==> src/rtl/deserializer.sv <==
// Receive side of the serial link: rebuilds WIDTH-bit words from low-start /
// high-stop LSB-first frames and holds them for a valid/rd reader.
module deserializer #(
   parameter int WIDTH        = 8,
   parameter int CLKS_PER_BIT = 1
) (
   input  logic             clock,
   input  logic             reset_n,
   input  logic             in,
   input  logic             rd,
   output logic [WIDTH-1:0] data,
   output logic             valid,
   output logic             frame_err,
   output logic             overrun,
   output logic             busy
);

   localparam int CNT_W = (CLKS_PER_BIT > 1) ? $clog2(CLKS_PER_BIT) : 1;
   localparam int BIT_W = (WIDTH > 1) ? $clog2(WIDTH) : 1;
   localparam logic [CNT_W-1:0] HALF_C = CNT_W'((CLKS_PER_BIT - 1) / 2);
   localparam logic [CNT_W-1:0] LAST_C = CNT_W'(CLKS_PER_BIT - 1);
   localparam logic [CNT_W-1:0] ONE_C  = CNT_W'(1);
   localparam logic [BIT_W-1:0] TOP_C  = BIT_W'(WIDTH - 1);
   localparam logic [BIT_W-1:0] BONE_C = BIT_W'(1);

   typedef enum logic [2:0] {
      ST_IDLE  = 3'd0,
      ST_START = 3'd1,
      ST_DATA  = 3'd2,
      ST_STOP  = 3'd3,
      ST_BREAK = 3'd4
   } state_t;

   state_t            state_r,   state_s;
   logic [CNT_W-1:0]  clk_cnt_r, clk_cnt_s;
   logic [BIT_W-1:0]  bit_cnt_r, bit_cnt_s;
   logic [WIDTH-1:0]  shift_r,   shift_s;
   logic [WIDTH-1:0]  data_r,    data_s;
   logic              valid_r,   valid_s;
   logic              ferr_r,    ferr_s;
   logic              ovr_r,     ovr_s;
   logic              busy_r,    busy_s;
   logic              good_s;

   // Frame reception FSM: next state, counters and shift register.
   always_comb begin
      state_s   = state_r;
      clk_cnt_s = clk_cnt_r;
      bit_cnt_s = bit_cnt_r;
      shift_s   = shift_r;
      good_s    = 1'b0;
      ferr_s    = 1'b0;
      case (state_r)
         ST_IDLE: begin
            if (!in) begin
               // The detection edge is clock 0 of the start bit; with a
               // zero half-period it is also the start-bit sample.
               if (HALF_C == {CNT_W{1'b0}}) begin
                  state_s   = ST_DATA;
                  clk_cnt_s = {CNT_W{1'b0}};
                  bit_cnt_s = {BIT_W{1'b0}};
               end else begin
                  state_s   = ST_START;
                  clk_cnt_s = ONE_C;
               end
            end else begin
               clk_cnt_s = {CNT_W{1'b0}};
               bit_cnt_s = {BIT_W{1'b0}};
            end
         end
         ST_START: begin
            if (clk_cnt_r == HALF_C) begin
               clk_cnt_s = {CNT_W{1'b0}};
               bit_cnt_s = {BIT_W{1'b0}};
               if (!in) begin
                  state_s = ST_DATA;
               end else begin
                  state_s = ST_IDLE;
               end
            end else begin
               clk_cnt_s = clk_cnt_r + ONE_C;
            end
         end
         ST_DATA: begin
            if (clk_cnt_r == LAST_C) begin
               clk_cnt_s          = {CNT_W{1'b0}};
               shift_s[bit_cnt_r] = in;
               if (bit_cnt_r == TOP_C) begin
                  state_s   = ST_STOP;
                  bit_cnt_s = {BIT_W{1'b0}};
               end else begin
                  bit_cnt_s = bit_cnt_r + BONE_C;
               end
            end else begin
               clk_cnt_s = clk_cnt_r + ONE_C;
            end
         end
         ST_STOP: begin
            if (clk_cnt_r == LAST_C) begin
               clk_cnt_s = {CNT_W{1'b0}};
               if (in) begin
                  good_s  = 1'b1;
                  state_s = ST_IDLE;
               end else begin
                  ferr_s  = 1'b1;
                  state_s = ST_BREAK;
               end
            end else begin
               clk_cnt_s = clk_cnt_r + ONE_C;
            end
         end
         ST_BREAK: begin
            if (in) begin
               state_s = ST_IDLE;
            end else begin
               state_s = ST_BREAK;
            end
         end
         default: begin
            state_s   = ST_IDLE;
            clk_cnt_s = {CNT_W{1'b0}};
            bit_cnt_s = {BIT_W{1'b0}};
         end
      endcase
   end

   // Reader-side holding register, handshake and overrun tracking.
   always_comb begin
      data_s  = data_r;
      valid_s = valid_r;
      ovr_s   = ovr_r;
      if (good_s) begin
         // A new word always wins; a concurrent rd absorbs the old one.
         data_s  = shift_r;
         valid_s = 1'b1;
         if (rd) begin
            ovr_s = 1'b0;
         end else if (valid_r) begin
            ovr_s = 1'b1;
         end else begin
            ovr_s = ovr_r;
         end
      end else begin
         if (rd) begin
            ovr_s = 1'b0;
         end else begin
            ovr_s = ovr_r;
         end
         if (rd && valid_r) begin
            valid_s = 1'b0;
         end else begin
            valid_s = valid_r;
         end
      end
      busy_s = (state_s != ST_IDLE);
   end

   // State and output registers.
   always_ff @(posedge clock or negedge reset_n) begin
      if (!reset_n) begin
         state_r   <= ST_IDLE;
         clk_cnt_r <= {CNT_W{1'b0}};
         bit_cnt_r <= {BIT_W{1'b0}};
         shift_r   <= {WIDTH{1'b0}};
         data_r    <= {WIDTH{1'b0}};
         valid_r   <= 1'b0;
         ferr_r    <= 1'b0;
         ovr_r     <= 1'b0;
         busy_r    <= 1'b0;
      end else begin
         state_r   <= state_s;
         clk_cnt_r <= clk_cnt_s;
         bit_cnt_r <= bit_cnt_s;
         shift_r   <= shift_s;
         data_r    <= data_s;
         valid_r   <= valid_s;
         ferr_r    <= ferr_s;
         ovr_r     <= ovr_s;
         busy_r    <= busy_s;
      end
   end

   assign data      = data_r;
   assign valid     = valid_r;
   assign frame_err = ferr_r;
   assign overrun   = ovr_r;
   assign busy      = busy_r;

   deserializer_chk u_chk (
      .clock     (clock),
      .reset_n   (reset_n),
      .rd        (rd),
      .valid     (valid_r),
      .frame_err (ferr_r),
      .overrun   (ovr_r)
   );

endmodule

// Handshake invariants of the deserializer output side.
module deserializer_chk (
   input logic clock,
   input logic reset_n,
   input logic rd,
   input logic valid,
   input logic frame_err,
   input logic overrun
);

   a_ferr_pulse: assert property (@(posedge clock) disable iff (!reset_n)
      frame_err |=> !frame_err);

   a_ovr_valid: assert property (@(posedge clock) disable iff (!reset_n)
      overrun |-> valid);

   a_valid_fall: assert property (@(posedge clock) disable iff (!reset_n)
      $fell(valid) |-> $past(rd));

endmodule
==> config.mk <==
export PLATFORM = ihp-sg13g2
export DESIGN_NAME = deserializer
export DESIGN_NICKNAME = d
export VERILOG_FILES = /design/src/rtl/deserializer.sv
export SDC_FILE = /design/constraint.sdc
export NUM_CORES = 1
export LEC_CHECK = 0
export BUFFER_PORTS_ARGS = -buffer_cell sg13g2_buf_1
export CORE_MARGIN = 18
export CORE_UTILIZATION = 47
export CTS_BUF_LIST = sg13g2_buf_8
export CTS_CLUSTER_DIAMETER = 80
export DETAILED_ROUTE_END_ITERATION = 10
export PLACE_DENSITY = 0.66
export SYNTH_ARGS = -nofsm -noshare
export SYNTH_HDL_FRONTEND = slang
export SYNTH_SLANG_ARGS = --single-unit
==> constraint.sdc <==
create_clock -name clock -period 1.2 [get_ports clock]
set_input_delay 0.18 -clock clock [delete_from_list [all_inputs] [get_ports clock]]
set_output_delay 0.18 -clock clock [all_outputs]
set_load 0.05 [all_outputs]
==> ihp-sg13g2_excerpts/config.mk <==
# Some lines of ihp-sg13g2/config.mk
# The design's config.mk overrides what is set with ?=.
export DONT_USE_CELLS += \
sg13g2_lgcp_1 \
sg13g2_sighold \
sg13g2_slgcp_1 \
sg13g2_dfrbp_2
export MIN_ROUTING_LAYER    ?= Metal2
export MAX_ROUTING_LAYER    ?= Metal5
==> ihp-sg13g2_excerpts/tech.lef <==
# Some lines of ihp-sg13g2/lef/sg13g2_tech.lef
LAYER Metal1
  TYPE ROUTING ;
  DIRECTION HORIZONTAL ;
  PITCH 0.42 ;
  WIDTH 0.16 ;
END Metal1
LAYER Metal2
  TYPE ROUTING ;
  DIRECTION VERTICAL ;
  PITCH 0.48 ;
  WIDTH 0.20 ;
END Metal2
LAYER Metal3
  TYPE ROUTING ;
  DIRECTION HORIZONTAL ;
  PITCH 0.42 ;
  WIDTH 0.20 ;
END Metal3
LAYER Metal4
  TYPE ROUTING ;
  DIRECTION VERTICAL ;
  PITCH 0.48 ;
  WIDTH 0.20 ;
END Metal4
LAYER Metal5
  TYPE ROUTING ;
  DIRECTION HORIZONTAL ;
  PITCH 0.42 ;
  WIDTH 0.20 ;
END Metal5
# Some lines of ihp-sg13g2/lef/sg13g2_stdcell.lef
SITE CoreSite
  CLASS CORE ;
  SIZE 0.48 BY 3.78 ;
END CoreSite
==> ihp-sg13g2_excerpts/setRC.tcl <==
# Some lines of ihp-sg13g2/setRC.tcl
# kohm/um and pF/um, for estimates until the routed wires are extracted.
set_layer_rc -layer Metal2 -resistance 2.53519E-03 -capacitance 1.69121E-04
set_layer_rc -layer Metal3 -resistance 1.54329E-03 -capacitance 1.82832E-04
set_layer_rc -layer Metal4 -resistance 6.31424E-04 -capacitance 1.66454E-04
set_layer_rc -layer Metal5 -resistance 6.84051E-04 -capacitance 8.57431E-05
set_wire_rc -signal -resistance 2.07259E-03 -capacitance 1.73072E-04
set_wire_rc -clock -resistance 2.48603E-03 -capacitance 1.44812E-04
==> ihp-sg13g2_excerpts/cells.lib <==
/* Excerpt of the cell library that the flow read, with its values unchanged. Cells: for some kinds
   of gate, the type with the most total area after synthesis of run 1. It also covers part of the
   worst setup path after layout of run 1. Some of that path's arcs have their delay table, with
   only the index points near the path's slews and loads. Of an arc's conditions, only those that
   set its delay on the path are kept. Other cells, attributes and tables are omitted. */
/* ihp-sg13g2/lib/sg13g2_stdcell_typ_1p20V_25C.lib */
library (sg13g2_stdcell_typ_1p20V_25C) {
  delay_model : table_lookup;
  capacitive_load_unit (1,pf);
  leakage_power_unit : "1pW";
  time_unit : "1ns";
  voltage_unit : "1V";
  nom_temperature : 25;
  nom_voltage : 1.2;
  operating_conditions (sg13g2_stdcell_typ_1p20V_25C) {
    process : 1;
    temperature : 25;
    voltage : 1.2;
  }
  lu_table_template (TIMING_DELAY_7x7ds1) {
    variable_1 : input_net_transition;
    variable_2 : total_output_net_capacitance;
  }
  cell (sg13g2_buf_1) {
    area : 7.2576;
    pin (X) {
      direction : "output";
      function : "A";
      timing () {
        related_pin : "A";
        timing_sense : positive_unate;
        timing_type : combinational;
        cell_rise (TIMING_DELAY_7x7ds1) {
          index_1 ("0.0186, 0.0966");
          index_2 ("0.039, 0.0648");
          values ( \
            "0.158891, 0.230819", \
            "0.192875, 0.26469" \
          );
        }
      }
    }
    pin (A) {
      direction : "input";
      capacitance : 0.00226339;
    }
  }
  cell (sg13g2_buf_8) {
    area : 23.5872;
    cell_leakage_power : 692.69;
    pin (X) {
      direction : "output";
      function : "A";
    }
    pin (A) {
      direction : "input";
      capacitance : 0.00856578;
    }
  }
  cell (sg13g2_dfrbpq_1) {
    area : 48.9888;
    cell_leakage_power : 510.516;
    pin (Q) {
      direction : "output";
      function : "IQ";
      timing () {
        related_pin : "CLK";
        timing_sense : non_unate;
        timing_type : rising_edge;
        cell_rise (TIMING_DELAY_7x7ds1) {
          index_1 ("0.0186, 0.0966");
          index_2 ("0.001, 0.0234, 0.039, 0.0648");
          values ( \
            "0.156312, 0.221556, 0.264872, 0.336742", \
            "0.193883, 0.259702, 0.303134, 0.374646" \
          );
        }
      }
    }
    pin (CLK) {
      direction : "input";
      capacitance : 0.00276968;
    }
    pin (D) {
      direction : "input";
      capacitance : 0.00141962;
    }
    pin (RESET_B) {
      direction : "input";
      capacitance : 0.00508666;
    }
    ff (IQ,IQN) {
      clear : "RESET_B'";
      clocked_on : "CLK";
      next_state : "D";
    }
  }
  cell (sg13g2_mux2_1) {
    area : 18.144;
    cell_leakage_power : 246.339;
    pin (X) {
      direction : "output";
      function : "(!S*A0)+(S*A1)";
      timing () {
        related_pin : "S";
        timing_sense : negative_unate;
        timing_type : combinational;
        when : "(A0 * !A1)";
        cell_fall (TIMING_DELAY_7x7ds1) {
          index_1 ("0.0966, 0.174, 0.3294, 0.6408");
          index_2 ("0.001, 0.0234");
          values ( \
            "0.171992, 0.237997", \
            "0.193266, 0.259153", \
            "0.223782, 0.289763", \
            "0.268417, 0.334422" \
          );
        }
      }
    }
    pin (A0) {
      direction : "input";
      capacitance : 0.00278055;
    }
    pin (A1) {
      direction : "input";
      capacitance : 0.00288461;
    }
    pin (S) {
      direction : "input";
      capacitance : 0.00505031;
    }
  }
  cell (sg13g2_nand3_1) {
    area : 9.072;
    cell_leakage_power : 87.1848;
    pin (Y) {
      direction : "output";
      function : "!(A*B*C)";
    }
    pin (A) {
      direction : "input";
      capacitance : 0.00287977;
    }
    pin (B) {
      direction : "input";
      capacitance : 0.00300949;
    }
    pin (C) {
      direction : "input";
      capacitance : 0.00297917;
    }
  }
  cell (sg13g2_nand3b_1) {
    area : 12.7008;
    pin (Y) {
      direction : "output";
      function : "!(!A_N*B*C)";
      timing () {
        related_pin : "B";
        timing_sense : negative_unate;
        timing_type : combinational;
        cell_fall (TIMING_DELAY_7x7ds1) {
          index_1 ("0.0186, 0.0966, 0.174, 0.3294");
          index_2 ("0.001, 0.0234");
          values ( \
            "0.0562315, 0.19242", \
            "0.0810279, 0.225939", \
            "0.0980159, 0.25704", \
            "0.121287, 0.31072" \
          );
        }
      }
    }
    pin (A_N) {
      direction : "input";
      capacitance : 0.00222256;
    }
    pin (B) {
      direction : "input";
      capacitance : 0.00297309;
    }
    pin (C) {
      direction : "input";
      capacitance : 0.00298984;
    }
  }
  cell (sg13g2_nor2_2) {
    area : 10.8864;
    pin (Y) {
      direction : "output";
      function : "!(A+B)";
      timing () {
        related_pin : "B";
        timing_sense : negative_unate;
        timing_type : combinational;
        cell_rise (TIMING_DELAY_7x7ds1) {
          index_1 ("0.0966, 0.174");
          index_2 ("0.001, 0.0234");
          values ( \
            "0.0515849, 0.133242", \
            "0.062146, 0.161613" \
          );
        }
      }
    }
    pin (A) {
      direction : "input";
      capacitance : 0.00580332;
    }
    pin (B) {
      direction : "input";
      capacitance : 0.00560432;
    }
  }
}
**Yosys cells after proc, flatten, opt, wreduce, memory -nomap -nowiden**

Cells that the tools add are included.

- Mux-type cells: 29
- Magnitude comparators: 2
- $add $sub $neg: 2
- Reductions and logical operators: 12
- Bitwise operators: 2
- Equality and inequality tests: 7

Operator list:

| operator | number |
|---|---|
| two-way mux 3 bit | 9 |
| case mux 3 bit (5 select lines) | 1 |
| two-way mux 1 bit | 14 |
| case mux 3 bit (3 select lines) | 1 |
| bitwise mux 8 bit | 1 |
| == test 3 x 2 -> 1 bit (second input constant) | 2 |
| == test 3 bit (second input constant) | 2 |
| nonzero test 2 bit | 3 |
| less-than comparator 3 x 4 -> 1 bit (second input constant) | 1 |
| != test 2 bit (second input constant) | 2 |
| AND reduction 2 bit | 2 |
| adder 3 x 1 -> 3 bit (second input constant) | 1 |
| demux 1 bit (select 3 bit) | 1 |
| == test 3 x 1 -> 1 bit (second input constant) | 1 |
| greater-or-equal comparator 3 x 1 -> 1 bit (second input constant) | 1 |
| logical NOT 3 bit | 1 |
| AND reduction 3 bit | 1 |
| nonzero test 3 bit | 1 |
| OR reduction 3 bit | 1 |
| logical AND 1 bit | 2 |
| two-way mux 2 bit | 1 |
| NOT 1 bit | 2 |
| case mux 1 bit (2 select lines) | 1 |
| OR reduction 2 bit | 1 |
| adder 1 bit (second input constant) | 1 |

- Output and inout bits: 12
- Bits in registers: 27

**Longest topological paths before layout**

Gate-level depths: netlist of run 1.

- Depth in word-level cells: 5
- Gate-level depth with buffers: 5
- Gate-level depth less buffers: 3

**Worst setup path before layout of run 1**

No wires, ideal clock.

- Kind: reg-to-reg
- Start: register bit_cnt_r[0]
- End: register shift_r[7]
- Stages on the path, launching flop included: 4
- Arrival time: 700 ps
- Slack: 378 ps
- Period minus slack after synthesis: 822 ps
- Setup time: 122 ps
- Data required time: 1078 ps
- Cell sequence: dfrbpq_1 -> nor2b_2 -> and4_1 -> mux2_1

- Cells in the longest elaborated chain, start to end: 5

Ends and longest elaborated chain:

| item | line | text |
|---|---|---|
| start, declared | 36 | `logic [BIT_W-1:0] bit_cnt_r, bit_cnt_s;` |
| start signal, assigned | 163 | `bit_cnt_r <= {BIT_W{1'b0}};` |
| start signal, assigned | 173 | `bit_cnt_r <= bit_cnt_s;` |
| less-than comparator 3 x 4 -> 1 bit (not written as such) / greater-or-equal comparator 3 x 1 -> 1 bit (equally long branches) | 87 | `shift_s[bit_cnt_r] = in;` |
| logical AND 1 bit (not written as such) | 87 |  |
| two-way mux 1 bit (not written as such) | 87 |  |
| demux 1 bit (select 3 bit) * | 87 |  |
| bitwise mux 8 bit * | 87 |  |
| end signal, assigned | 164 | `shift_r <= {WIDTH{1'b0}};` |
| end signal, assigned | 174 | `shift_r <= shift_s;` |
| end, declared | 37 | `logic [WIDTH-1:0] shift_r, shift_s;` |

Mark *: on every way between the ends. The rest lies on a longest branch, timed or not.
A chain may end at the register's enable or synchronous reset.

**Worst setup path after layout of run 1**

- Start: register state_r[1]
- End: register data_r[4] (netlist: data[4])

- Cells in the longest elaborated chain, start to end: 2

Ends and longest elaborated chain:

| item | line | text |
|---|---|---|
| start, declared | 34 | `state_t state_r, state_s;` |
| start signal, assigned | 171 | `state_r <= state_s;` |
| == test 3 x 2 -> 1 bit | 53 | `case (state_r)` |
| two-way mux 1 bit | 53 |  |
| end signal, assigned | 165 | `data_r <= {WIDTH{1'b0}};` |
| end signal, assigned | 175 | `data_r <= data_s;` |
| end, declared | 38 | `logic [WIDTH-1:0] data_r, data_s;` |

Every way passes these cells.

**The excerpt's cells in the synthesized netlist of run 1**

Cells by type:

| cell type | number | total area (µm²) |
|---|---|---|
| dfrbpq_1 | 26 | 1273.7 |
| mux2_1 | 19 | 344.7 |
| nand3_1 | 9 | 81.6 |
| buf_8 | 3 | 70.8 |
| nand3b_1 | 4 | 50.8 |
| nor2_2 | 2 | 21.8 |
| other types (13) | 26 | 279.4 |
| all cells | 89 | 2122.8 |

**Slew, load and delay along the final worst setup path of run 1**

Extracted parasitics: loads include the wires, and delays are computed at the effective capacitance, not at the whole load.

- Kind: reg-to-reg
- Clock arrival at the launching flip-flop: 0.1431 ns

Arcs:

| cell type | arc | edge in and out | wire delay to the input (ns) | input slew (ns) | fanout | load capacitance (pF) | arc delay (ns) |
|---|---|---|---|---|---|---|---|
| dfrbpq_1 | CLK to Q | rise to rise | 0.0000 | 0.0294 | 6 | 0.0272 | 0.2371 |
| nand3b_1 | B to Y | rise to fall | 0.0002 | 0.1160 | 2 | 0.0099 | 0.1443 |
| nor2_2 | B to Y | fall to rise | 0.0001 | 0.1118 | 3 | 0.0122 | 0.0960 |
| buf_1 | A to X | rise to rise | 0.0001 | 0.0793 | 8 | 0.0499 | 0.2149 |
| mux2_1 | S to X | rise to fall | 0.0010 | 0.2078 | 1 | 0.0040 | 0.2086 |

- Arrival time: 1.0454 ns
- Data required time: 1.2247 ns
- Slack: 0.1793 ns

==> results of run 1 <==
layer usage:
layer / track usage, % / vias to the layer above / part of all wire, %
Metal5: 0 / - / 0
Metal4: 0 / 0 / 0.98
Metal3: 6.62 / 2 / 45
Metal2: 10.3 / 309 / 54
Metal1: - / 382 / -
cell type report:
cell class / instances / area (sq um) / area share [%]
multi-input cells: 56 / 713 / 31.1
clock inverters: 2 / 10.9 / 0.475
inverters: 2 / 10.9 / 0.475
clock buffers: 5 / 118 / 5.14
repair buffers: 23 / 167 / 7.28
flip-flops and latches: 26 / 1270 / 55.5
critical path: stages (launching register included):
cell      delay (ns)
dfrbpq_1        0.24
nand3b_1        0.14
nor2_2          0.10
buf_1           0.21
mux2_1          0.21
synth_stat cells (all sizes together):
library cell | instances | area [sq um]
or2 | 2 | 18.1
mux2 | 19 | 345
nand3b | 4 | 50.8
nand4 | 1 | 10.9
buf | 5 | 125
a21o | 1 | 12.7
dfrbpq | 26 | 1270
nor2b | 8 | 79.8
nor2 | 5 | 43.5
inv | 2 | 10.9
and4 | 1 | 14.5
a22oi | 1 | 10.8
nand2b | 2 | 18.1
o21ai | 3 | 27.2
nand3 | 9 | 81.6
logic make-up (layout without fill, tap and decap cells):
logic type | after synthesis | in the layout | synth area share (%)
flops | 26 | 26 | 60.0
simple gates | 32 | 32 | 15.0
mux | 19 | 19 | 16.2
compound gates | 5 | 5 | 2.39
buf+inv | 7 | 32 | 6.41
per-stage QoR:
step,setup WS (ns),cells,util (%)
CTS,0.169,114,53.5
global route,0.0985,114,53.5
finish,0.179,114,53.5
global placement,0.228,107,50.5
detailed placement,0.180,107,50.5
floorplan,0.378,89,-
registers in the layout (all words and copies together) (netlist names):
| signal | cells |
|---|---|
| data | 8 |
| busy | 1 |
| bit_cnt_r | 3 |
| shift_r | 8 |
| frame_err | 1 |
| state_r | 3 |
| overrun | 1 |
| valid | 1 |
report_power, final:
part / internal, uW / switching, uW
registers: 1670 / 145
clock network: 313 / 207
logic: 390 / 491
path summary, 6_finish.rpt:
check | from | end | cells after the start
setup / recovery | state_r[1] | data[4] | 4
hold / removal | in | state_r[2] | 2
setup reg to reg | state_r[1] | data[4] | 4
hold reg to reg | data[3] | data[3] | 1
max in group asynchronous | reset_n | data[4] | 2
min in group asynchronous | reset_n | bit_cnt_r[0] | 1
==> metrics.md, run 1 <==
| Metric | Value |
|---|---|
| Outcome | `finished clean` |
| # DRC | `0` |
| Initial Util | `about half` |
| Flops & latches, synth | `26` |
| Max-fanout violation count | `0` |
| Critical-path maximum fanout | `8` |
| DRT Pass-1 Iters | `4` |
| Clk buf depth | `2` |
| Routed Metal2 length | `~1500 um` |
| WP data required | `1.22 ns` |
| Pleak | `0.138 uW` |
| Most common cell after layout, fill and taps aside | `dfrbpq_1` |
| FMAX | `980 MHz` |
| Max IR drop VDD | `7110 uV` |
| Final net count | `118` |
| Critical path arrival | `1.05 ns` |
| GRT Residual Overflow | `0` |
| # diodes | `0` |
| Sum Neg Setup Slack | `0 ns` |
| Final setup viols | `0` |
| Syn Inst Count | `between 80 and 90` |
| Die X | `103 um` |
| # clock sinks | `26` |
| Finished Cell Area | `between 2000 and 2500 sq um` |
| Type of the most critical hold path | `input pin to flip-flop` |
| Number of global-route vias before repair | `770` |
| Row count | `17` |
| Placed cell area | `about 2200 sq um` |
| Hold buffers post-CTS | `0` |
| Hold Fails Final Rpt | `0` |
| Hpwl dp | `2030 um` |
| Vias | `around 690` |
| Num tapcells | `0` |
| Commonest cells after routing, fill and taps aside | `dfrbpq_1 (26), buf_1 (23), mux2_1 (19), nand3_1 (9), nor2b_1 (6)` |
| Number of vias per cell | `between 6 and 7` |
| Post-DRT Antenna Nets | `0` |
| Syn Nets | `93` |
| CTS buffer count | `5` |
| CP endpoint kind | `flip-flop` |
| CTS tree | `built` |
| Largest net degree at the start of global routing | `9` |
| Synth Warn # | `1` |
| Slew headroom | `between 90% and 100%` |
| Port-buffer cells | `15` |
| CTS root buffer | `buf_8` |
| Skew final | `0.00141 ns` |
| Number of fill cells in the layout | `about 230` |
| GRT Util Overall | `between 4 and 5%` |
| R2R setup slack | `roughly 0.18 ns` |
| Core area | `around 4300 sq um` |
| Initial antenna violation count | `0` |
| Slew @ Worst Pin | `between 0.2 and 0.25 ns` |
| Startpoint types | `flip-flop` |
| RSZ-0062 raised after global routing | `no` |
| Cell Area, Synth | `~2100 sq um` |
| Crit Path Category | `flip-flop to flip-flop` |
| Wire length per cell | `roughly 24 um` |
| Skew-Pair Late Insertion Delay | `0.14 ns` |
| Unique masters post-synth | `19` |
| Fin crit share | `a little under nine tenths` |
| Die height | `a little over 100 um` |
| Reg clk slew, reported paths | `approximately 0.030 ns` |
| Htree depth | `2` |
| Metal4 routed WL | `around 27 um` |
| Full die area | `roughly 11000 sq um` |
| Layout cell share with drive strength beyond 1 | `7.89%` |
| Power Dens Cells | `around 1400 nW/um^2` |
| Layout area overhead | `8.03%` |
| Tmin final | `between 1 and 1.5 ns` |
| Setup bufs post-CTS | `0` |
| I/O pins | `16` |
| Final wirelength | `around 2800 um` |
| Post-CTS sizing | `0` |
| Max-cap viol count | `0` |
| RD Place Congestion | `around 0.45` |
| First-pass GRT wire length | `between 4000 and 5000 um` |
| DRT iter0 DRCs | `55` |
| Sequential share of the synthesized area | `roughly three fifths` |
| Slew Viols, Final | `0` |
| Metal3 routed WL | `roughly 1200 um` |
| Hold_ws | `0.236 ns` |
| Total power | `approximately 3200 uW` |
| Synth Area per Inst | `around 24 sq um` |
Power figures use the tool's default switching activity.
==> inputs of run 2 (changes only) <==
==> constraint.sdc (replaced) <==
create_clock -name clock -period 1.2 [get_ports clock]
set_input_delay 0.3 -clock clock [delete_from_list [all_inputs] [get_ports clock]]
set_output_delay 0.3 -clock clock [all_outputs]
set_load 0.05 [all_outputs]
==> metrics.md, run 2 (synthesized netlist as in run 1, its figures left out) <==
| Metric | Value |
|---|---|
| Number of fill cells in the layout | `~240` |
| Reg2reg end | `shift_r[6]` |
| RD Place Congestion | `roughly 0.45` |
| Routed Metal2 length | `1500 um` |
| Vias | `between 600 and 700` |
| Critical-path maximum fanout | `7` |
| Sum Neg Setup Slack | `0 ns` |
| # diodes | `0` |
| Htree depth | `2` |
| Final WS setup | `around 0.2 ns` |
| Hold_ws | `~0.31 ns` |
| Reg clk slew, reported paths | `0.03 ns` |
| Type of the most critical hold path | `flip-flop to flip-flop` |
| Post-DRT Antenna Nets | `0` |
| HP Start | `data[1]` |
| Area of the multi-input gates | `713 sq um` |
| Slew @ Worst Pin | `0.224 ns` |
| Fin crit share | `between 80% and 90%` |
| Commonest cells after routing, fill and taps aside | `dfrbpq_1 (26), buf_1 (21), mux2_1 (19), nand3_1 (9), nor2b_1 (6)` |
| Hold buffers post-CTS | `0` |
| FF-to-FF path depth | `4` |
| Skew-Pair Late Insertion Delay | `roughly 0.14 ns` |
| Final wirelength | `~2700 um` |
| Startpoint types | `flip-flop` |
| RR Startpoint | `state_r[1]` |
| Initial Util | `between 40% and 50%` |
| CTS buffer count | `5` |
| Die height | `103 um` |
| GRT Util Overall | `3.97%` |
| Max IR drop VDD | `around 3900 uV` |
| Hold Fails Final Rpt | `0` |
| Layout area overhead | `8.21%` |
| Initial antenna violation count | `0` |
| Port-buffer cells | `15` |
| Crit Path Category | `flip-flop to flip-flop` |
| Clk buf depth | `2` |
| Max-cap viol count | `0` |
| Metal3 routed WL | `1180 um` |
| R2R setup slack | `~0.20 ns` |
| Row count | `17` |
| DRT iter0 DRCs | `38` |
| Pre-CTS WS | `around 0.18 ns` |
| Hpwl dp | `2030 um` |
| I/O pins | `16` |
| Critical path arrival | `between 1 and 1.5 ns` |
| Hold Path Sink | `data[1]` |
| Largest net degree at the start of global routing | `9` |
| Final net count | `approximately 120` |
| WP data required | `around 1.2 ns` |
| DRT Pass-1 Iters | `3` |
| Full die area | `approximately 11000 sq um` |
| Max-fanout violation count | `0` |
| Pleak | `about 0.14 uW` |
| Post-CTS sizing | `0` |
| # clock sinks | `26` |
| GRT Residual Overflow | `0` |
| First-pass GRT wire length | `between 4000 and 5000 um` |
| Tmin final | `~1 ns` |
| Slew headroom | `91.1%` |
| CTS tree | `built` |
| FMAX | `1000 MHz` |
| CP endpoint kind | `flip-flop` |
| Skew final | `0.00250 ns` |
| Number of global-route vias before repair | `~770` |
| Final setup viols | `0` |
| Power Dens Cells | `about 1400 nW/um^2` |
| Setup bufs post-CTS | `0` |
| Num tapcells | `0` |
| Core area | `about 4300 sq um` |
| # DRC | `0` |
| Outcome | `finished clean` |
| Wire length per cell | `around 24 um` |
| CTS root buffer | `buf_8` |
| Slew Viols, Final | `0` |
| Register area | `around 1300 sq um` |
| RSZ-0062 raised after global routing | `no` |
| Die X | `between 100 and 150 um` |
| Worst hold path depth | `1` |
| Most common cell after layout, fill and taps aside | `dfrbpq_1` |
| Number of vias per cell | `around 6.0` |
| Layout cell share with drive strength beyond 1 | `roughly a tenth` |
| Metal4 routed WL | `around 18 um` |
[run 2: cell types whose count changed in the layout (fill, tap and decap cells not counted)]
cell / previous run / this run
buf_1: 23 / 21
buf_2: 0 / 2
[run 2: layer usage]
| layer | global-route usage (%) | share of wire [%] | up-vias |
|---|---|---|---|
| Metal2 | 10.3 | 55 | 300 |
| Metal4 | 0 | 0.67 | 0 |
| Metal5 | 0 | 0 | - |
| Metal3 | 6.11 | 44 | 4 |
| Metal1 | - | - | 379 |
[run 2: area by class of cell]
| cell class | instances | share of cell area (%) |
|---|---|---|
| Clock inverter | 2 | 0.474 |
| Multi-Input combinational cell | 56 | 31.0 |
| Inverter | 2 | 0.474 |
| Timing Repair Buffer | 23 | 7.42 |
| Sequential cell | 26 | 55.5 |
| Clock buffer | 5 | 5.13 |
[run 2: worst max-delay path: stages, from the launching register on]
cell and delay [ns]:
dfrbpq_1 0.23, nor2b_2 0.20, buf_2 0.15, nand4_1 0.14, mux2_1 0.16
[run 2: how the worst max path moves through the flow]
stage	from	to	slack, ns	depth (start not counted)
after floorplan	bit_cnt_r[0]	shift_r[7]	0.38	3
after CTS	state_r[1]	shift_r[6]	0.21	4
final	state_r[1]	shift_r[6]	0.20	4
after global placement	in	data[3]	0.20	5
after detailed placement	in	data[3]	0.18	5
after global routing	state_r[1]	shift_r[3]	0.12	4
[run 2: stage by stage]
step	instances	instance area (sq um)	power [uW]	util, %
after detailed placement	107	2170	2720	50.6
after CTS	114	2300	3240	53.6
after global routing	114	2300	3360	53.6
after global placement	107	2170	2700	50.6
final	114	2300	3220	53.6
after floorplan	89	2120	2630	-
[run 2: power by group]
part / internal [uW] / switching (uW) / total, uW
logic: 394 / 489 / 883
registers: 1670 / 148 / 1820
clock network: 313 / 204 / 517
total: 2380 / 841 / 3220
==> inputs of run 3 (changes only) <==
--- a/config.mk
+++ b/config.mk
@@ -5,13 +5,14 @@
 export SDC_FILE = /design/constraint.sdc
 export NUM_CORES = 1
 export LEC_CHECK = 0
+export ABC_AREA = 1
 export BUFFER_PORTS_ARGS = -buffer_cell sg13g2_buf_1
 export CORE_MARGIN = 18
 export CORE_UTILIZATION = 47
 export CTS_BUF_LIST = sg13g2_buf_8
 export CTS_CLUSTER_DIAMETER = 80
 export DETAILED_ROUTE_END_ITERATION = 10
-export PLACE_DENSITY = 0.66
+export PLACE_DENSITY = 0.69
 export SYNTH_ARGS = -nofsm -noshare
 export SYNTH_HDL_FRONTEND = slang
 export SYNTH_SLANG_ARGS = --single-unit
==> constraint.sdc (replaced) <==
create_clock -name clock -period 0.9 [get_ports clock]
set_input_delay 0.225 -clock clock [delete_from_list [all_inputs] [get_ports clock]]
set_output_delay 0.225 -clock clock [all_outputs]
set_load 0.05 [all_outputs]
==> metrics.md, run 3 <==
| Metric | Value |
|---|---|
| Number of global-route vias before repair | `between 900 and 1k` |
| Number of vias per cell | `between 5 and 6` |
| RR Startpoint | `state_r[1]` |
| CP startpoint | `state_r[1]` |
| Routed Metal2 length | `approximately 1800 um` |
| DRT iter0 DRCs | `80` |
| Post-synth top cells | `nand2_1 (34), dfrbpq_1 (26), inv_1 (19)` |
| Hold buffers post-CTS | `0` |
| Synth Area per Inst | `~17 sq um` |
| Die height | `103 um` |
| Cell Area, Synth | `2120 sq um` |
| Skew final | `approximately 0.0026 ns` |
| Metal4 routed WL | `between 15 and 20 um` |
| Slew Viols, Final | `0` |
| Pleak | `roughly 0.12 uW` |
| Outcome | `finished clean` |
| Most frequent cell after synthesis | `nand2_1` |
| Crit Path Category | `flip-flop to flip-flop` |
| # DRC | `0` |
| Final wirelength | `3100 um` |
| Final setup viols | `0` |
| Synth Warn # | `1` |
| Crit-path cells | `inv_4 -> nor3_2 -> buf_2 -> buf_1 -> nand4_1 -> nand2_1` |
| CP endpoint kind | `flip-flop` |
| Fin crit share | `between 90% and 100%` |
| First-pass GRT wire length | `5410 um` |
| Startpoint types | `flip-flop` |
| Power Dens Cells | `1700 nW/um^2` |
| Vias | `891` |
| Layout cell share with drive strength beyond 1 | `approximately an eighth` |
| CTS root buffer | `buf_8` |
| Hpwl dp | `between 2000 and 3000 um` |
| Critical-path maximum fanout | `5` |
| CTS tree | `built` |
| HP Start | `rd` |
| Type of the most critical hold path | `input pin to flip-flop` |
| Syn Inst Count | `128` |
| RD Place Congestion | `between 0.4 and 0.5` |
| # clock sinks | `26` |
| Max IR drop VDD | `about 10000 uV` |
| Final net count | `about 170` |
| Final non-filler cell total | `about 160` |
| Commonest cells after routing, fill and taps aside | `nand2_1 (34), dfrbpq_1 (25), buf_1 (23), inv_1 (21), o21ai_1 (12)` |
| CP peak stage delay | `about 0.20 ns` |
| DRT Pass-1 Iters | `4` |
| FMAX | `between 1000 and 1500 MHz` |
| Yosys top cell area share | `about three fifths` |
| Hold_ws | `0.213 ns` |
| Critical path arrival | `about 0.85 ns` |
| Placed Cells | `around 150` |
| Slew @ Worst Pin | `around 0.22 ns` |
| Wire length per cell | `around 19 um` |
| Row count | `17` |
| Most common cell after layout, fill and taps aside | `nand2_1` |
| Core area | `4290 sq um` |
| GRT Util Overall | `4.66%` |
| # diodes | `0` |
| Critical path's slowest cell | `dfrbpq_2` |
| Initial antenna violation count | `0` |
| Clk buf depth | `2` |
| Unique masters post-synth | `16` |
| WP data required | `roughly 0.93 ns` |
| Num tapcells | `0` |
| Synth area leader | `dfrbpq_1` |
| GRT Residual Overflow | `0` |
| CTS buffer count | `5` |
| Metal3 routed WL | `1240 um` |
| Reg clk slew, reported paths | `approximately 0.03 ns` |
| Max-fanout violation count | `0` |
| Initial Util | `roughly half` |
| Flops & latches, synth | `26` |
| Htree depth | `2` |
| Max-cap viol count | `0` |
| Largest net degree at the start of global routing | `9` |
| Die X | `~100 um` |
| Synth area leaders | `dfrbpq_1 (60%), nand2_1 (12%), o21ai_1 (5.1%)` |
| Syn Nets | `roughly 130` |
| Port-buffer cells | `15` |
| I/O pins | `16` |
| Hold Fails Final Rpt | `0` |
| Post-DRT Antenna Nets | `0` |
| Layout area overhead | `17.4%` |
| Slew headroom | `about 90%` |
| Total power | `between 4000 and 5000 uW` |
| Primary FF master, synth | `dfrbpq_1` |
| Skew-Pair Late Insertion Delay | `~0.14 ns` |
| Full die area | `10600 sq um` |
| Sequential share of the synthesized area | `approximately three fifths` |
| Tmin final | `0.823 ns` |
run 3: cell types whose count changed after synthesis, moves of 3 or more:
| cell | previous run | this run |
|---|---|---|
| nand4_1 | 1 | 9 |
| mux2_1 | 19 | 0 |
| o21ai_1 | 3 | 12 |
| inv_1 | 2 | 19 |
| buf_4 | 0 | 3 |
| nand3b_1 | 4 | 0 |
| nand2_1 | 0 | 34 |
| nor2_1 | 3 | 6 |
| nor2b_1 | 6 | 0 |
run 3: logic make-up (layout without fill, tap and decap cells):
kind of cell	count (synthesis)	in the layout	share of synthesized area (%)
XOR/XNOR	1	1	0.686
flip-flops	26	26	60.2
AND/OR/NAND/NOR	61	61	23.8
AO/OA/AOI/OAI	14	14	6.00
buffers and inverters	26	61	9.34
run 3: area by class of cell:
cell class                 instances  area (sq um)
inverter                          21           122
clock buffer                       5           118
sequential                        26          1280
clock inverter                     2          10.9
fill                             252          1800
multi-input combinational         76           653
timing repair buffer              33           307
run 3: critical path: cells and delay by family, from the launching register on:
kind,cells,cell delay [ns]
simple gates,3,0.27
buf+inv,3,0.24
flops,1,0.20
run 3: path summary, 6_finish.rpt:
check | slack (ns) | cells past startpoint | endpoint
hold reg to reg | 0.28 | 2 | data[6]
hold / removal | 0.21 | 2 | overrun
setup reg to reg | 0.08 | 6 | shift_r[5]
min in group asynchronous | 0.37 | 1 | shift_r[4]
setup / recovery | 0.08 | 6 | shift_r[5]
max in group asynchronous | 0.27 | 2 | state_r[1]
run 3: what timing repair did:
| action | CTS | global route |
|---|---|---|
| gates resized for setup | 0 | 5 |
| setup buffers | 0 | 2 |
| endpoints found under the setup margin | 0 | 18 |
run 3: per-stage QoR:
stage	utilization, %	setup WS, ns	setup TNS [ns]	cell area, sq um
6_report	58.0	0.0769	0	2490
2_1_floorplan	-	0.103	0	2120
3_5_place_dp	54.3	0.0245	0	2330
4_1_cts	57.3	0.0127	0	2450
5_1_grt	58.0	-0.00164	-0.00164	2490
3_3_place_gp	54.3	0.0473	0	2330
run 3: report_power, final:
part / internal (uW) / total [uW] / switching, uW
clock network: 417 / 690 / 273
registers: 2170 / 2340 / 170
logic: 407 / 1190 / 785
total: 3000 / 4230 / 1230
run 3: metal layers:
| metal | track usage (%) | share of wire (%) | vias to the layer above |
|---|---|---|---|
| Metal5 | 0 | 0 | - |
| Metal4 | 0 | 0.52 | 0 |
| Metal3 | 6.28 | 40 | 6 |
| Metal2 | 13.3 | 60 | 384 |
| Metal1 | - | - | 501 |
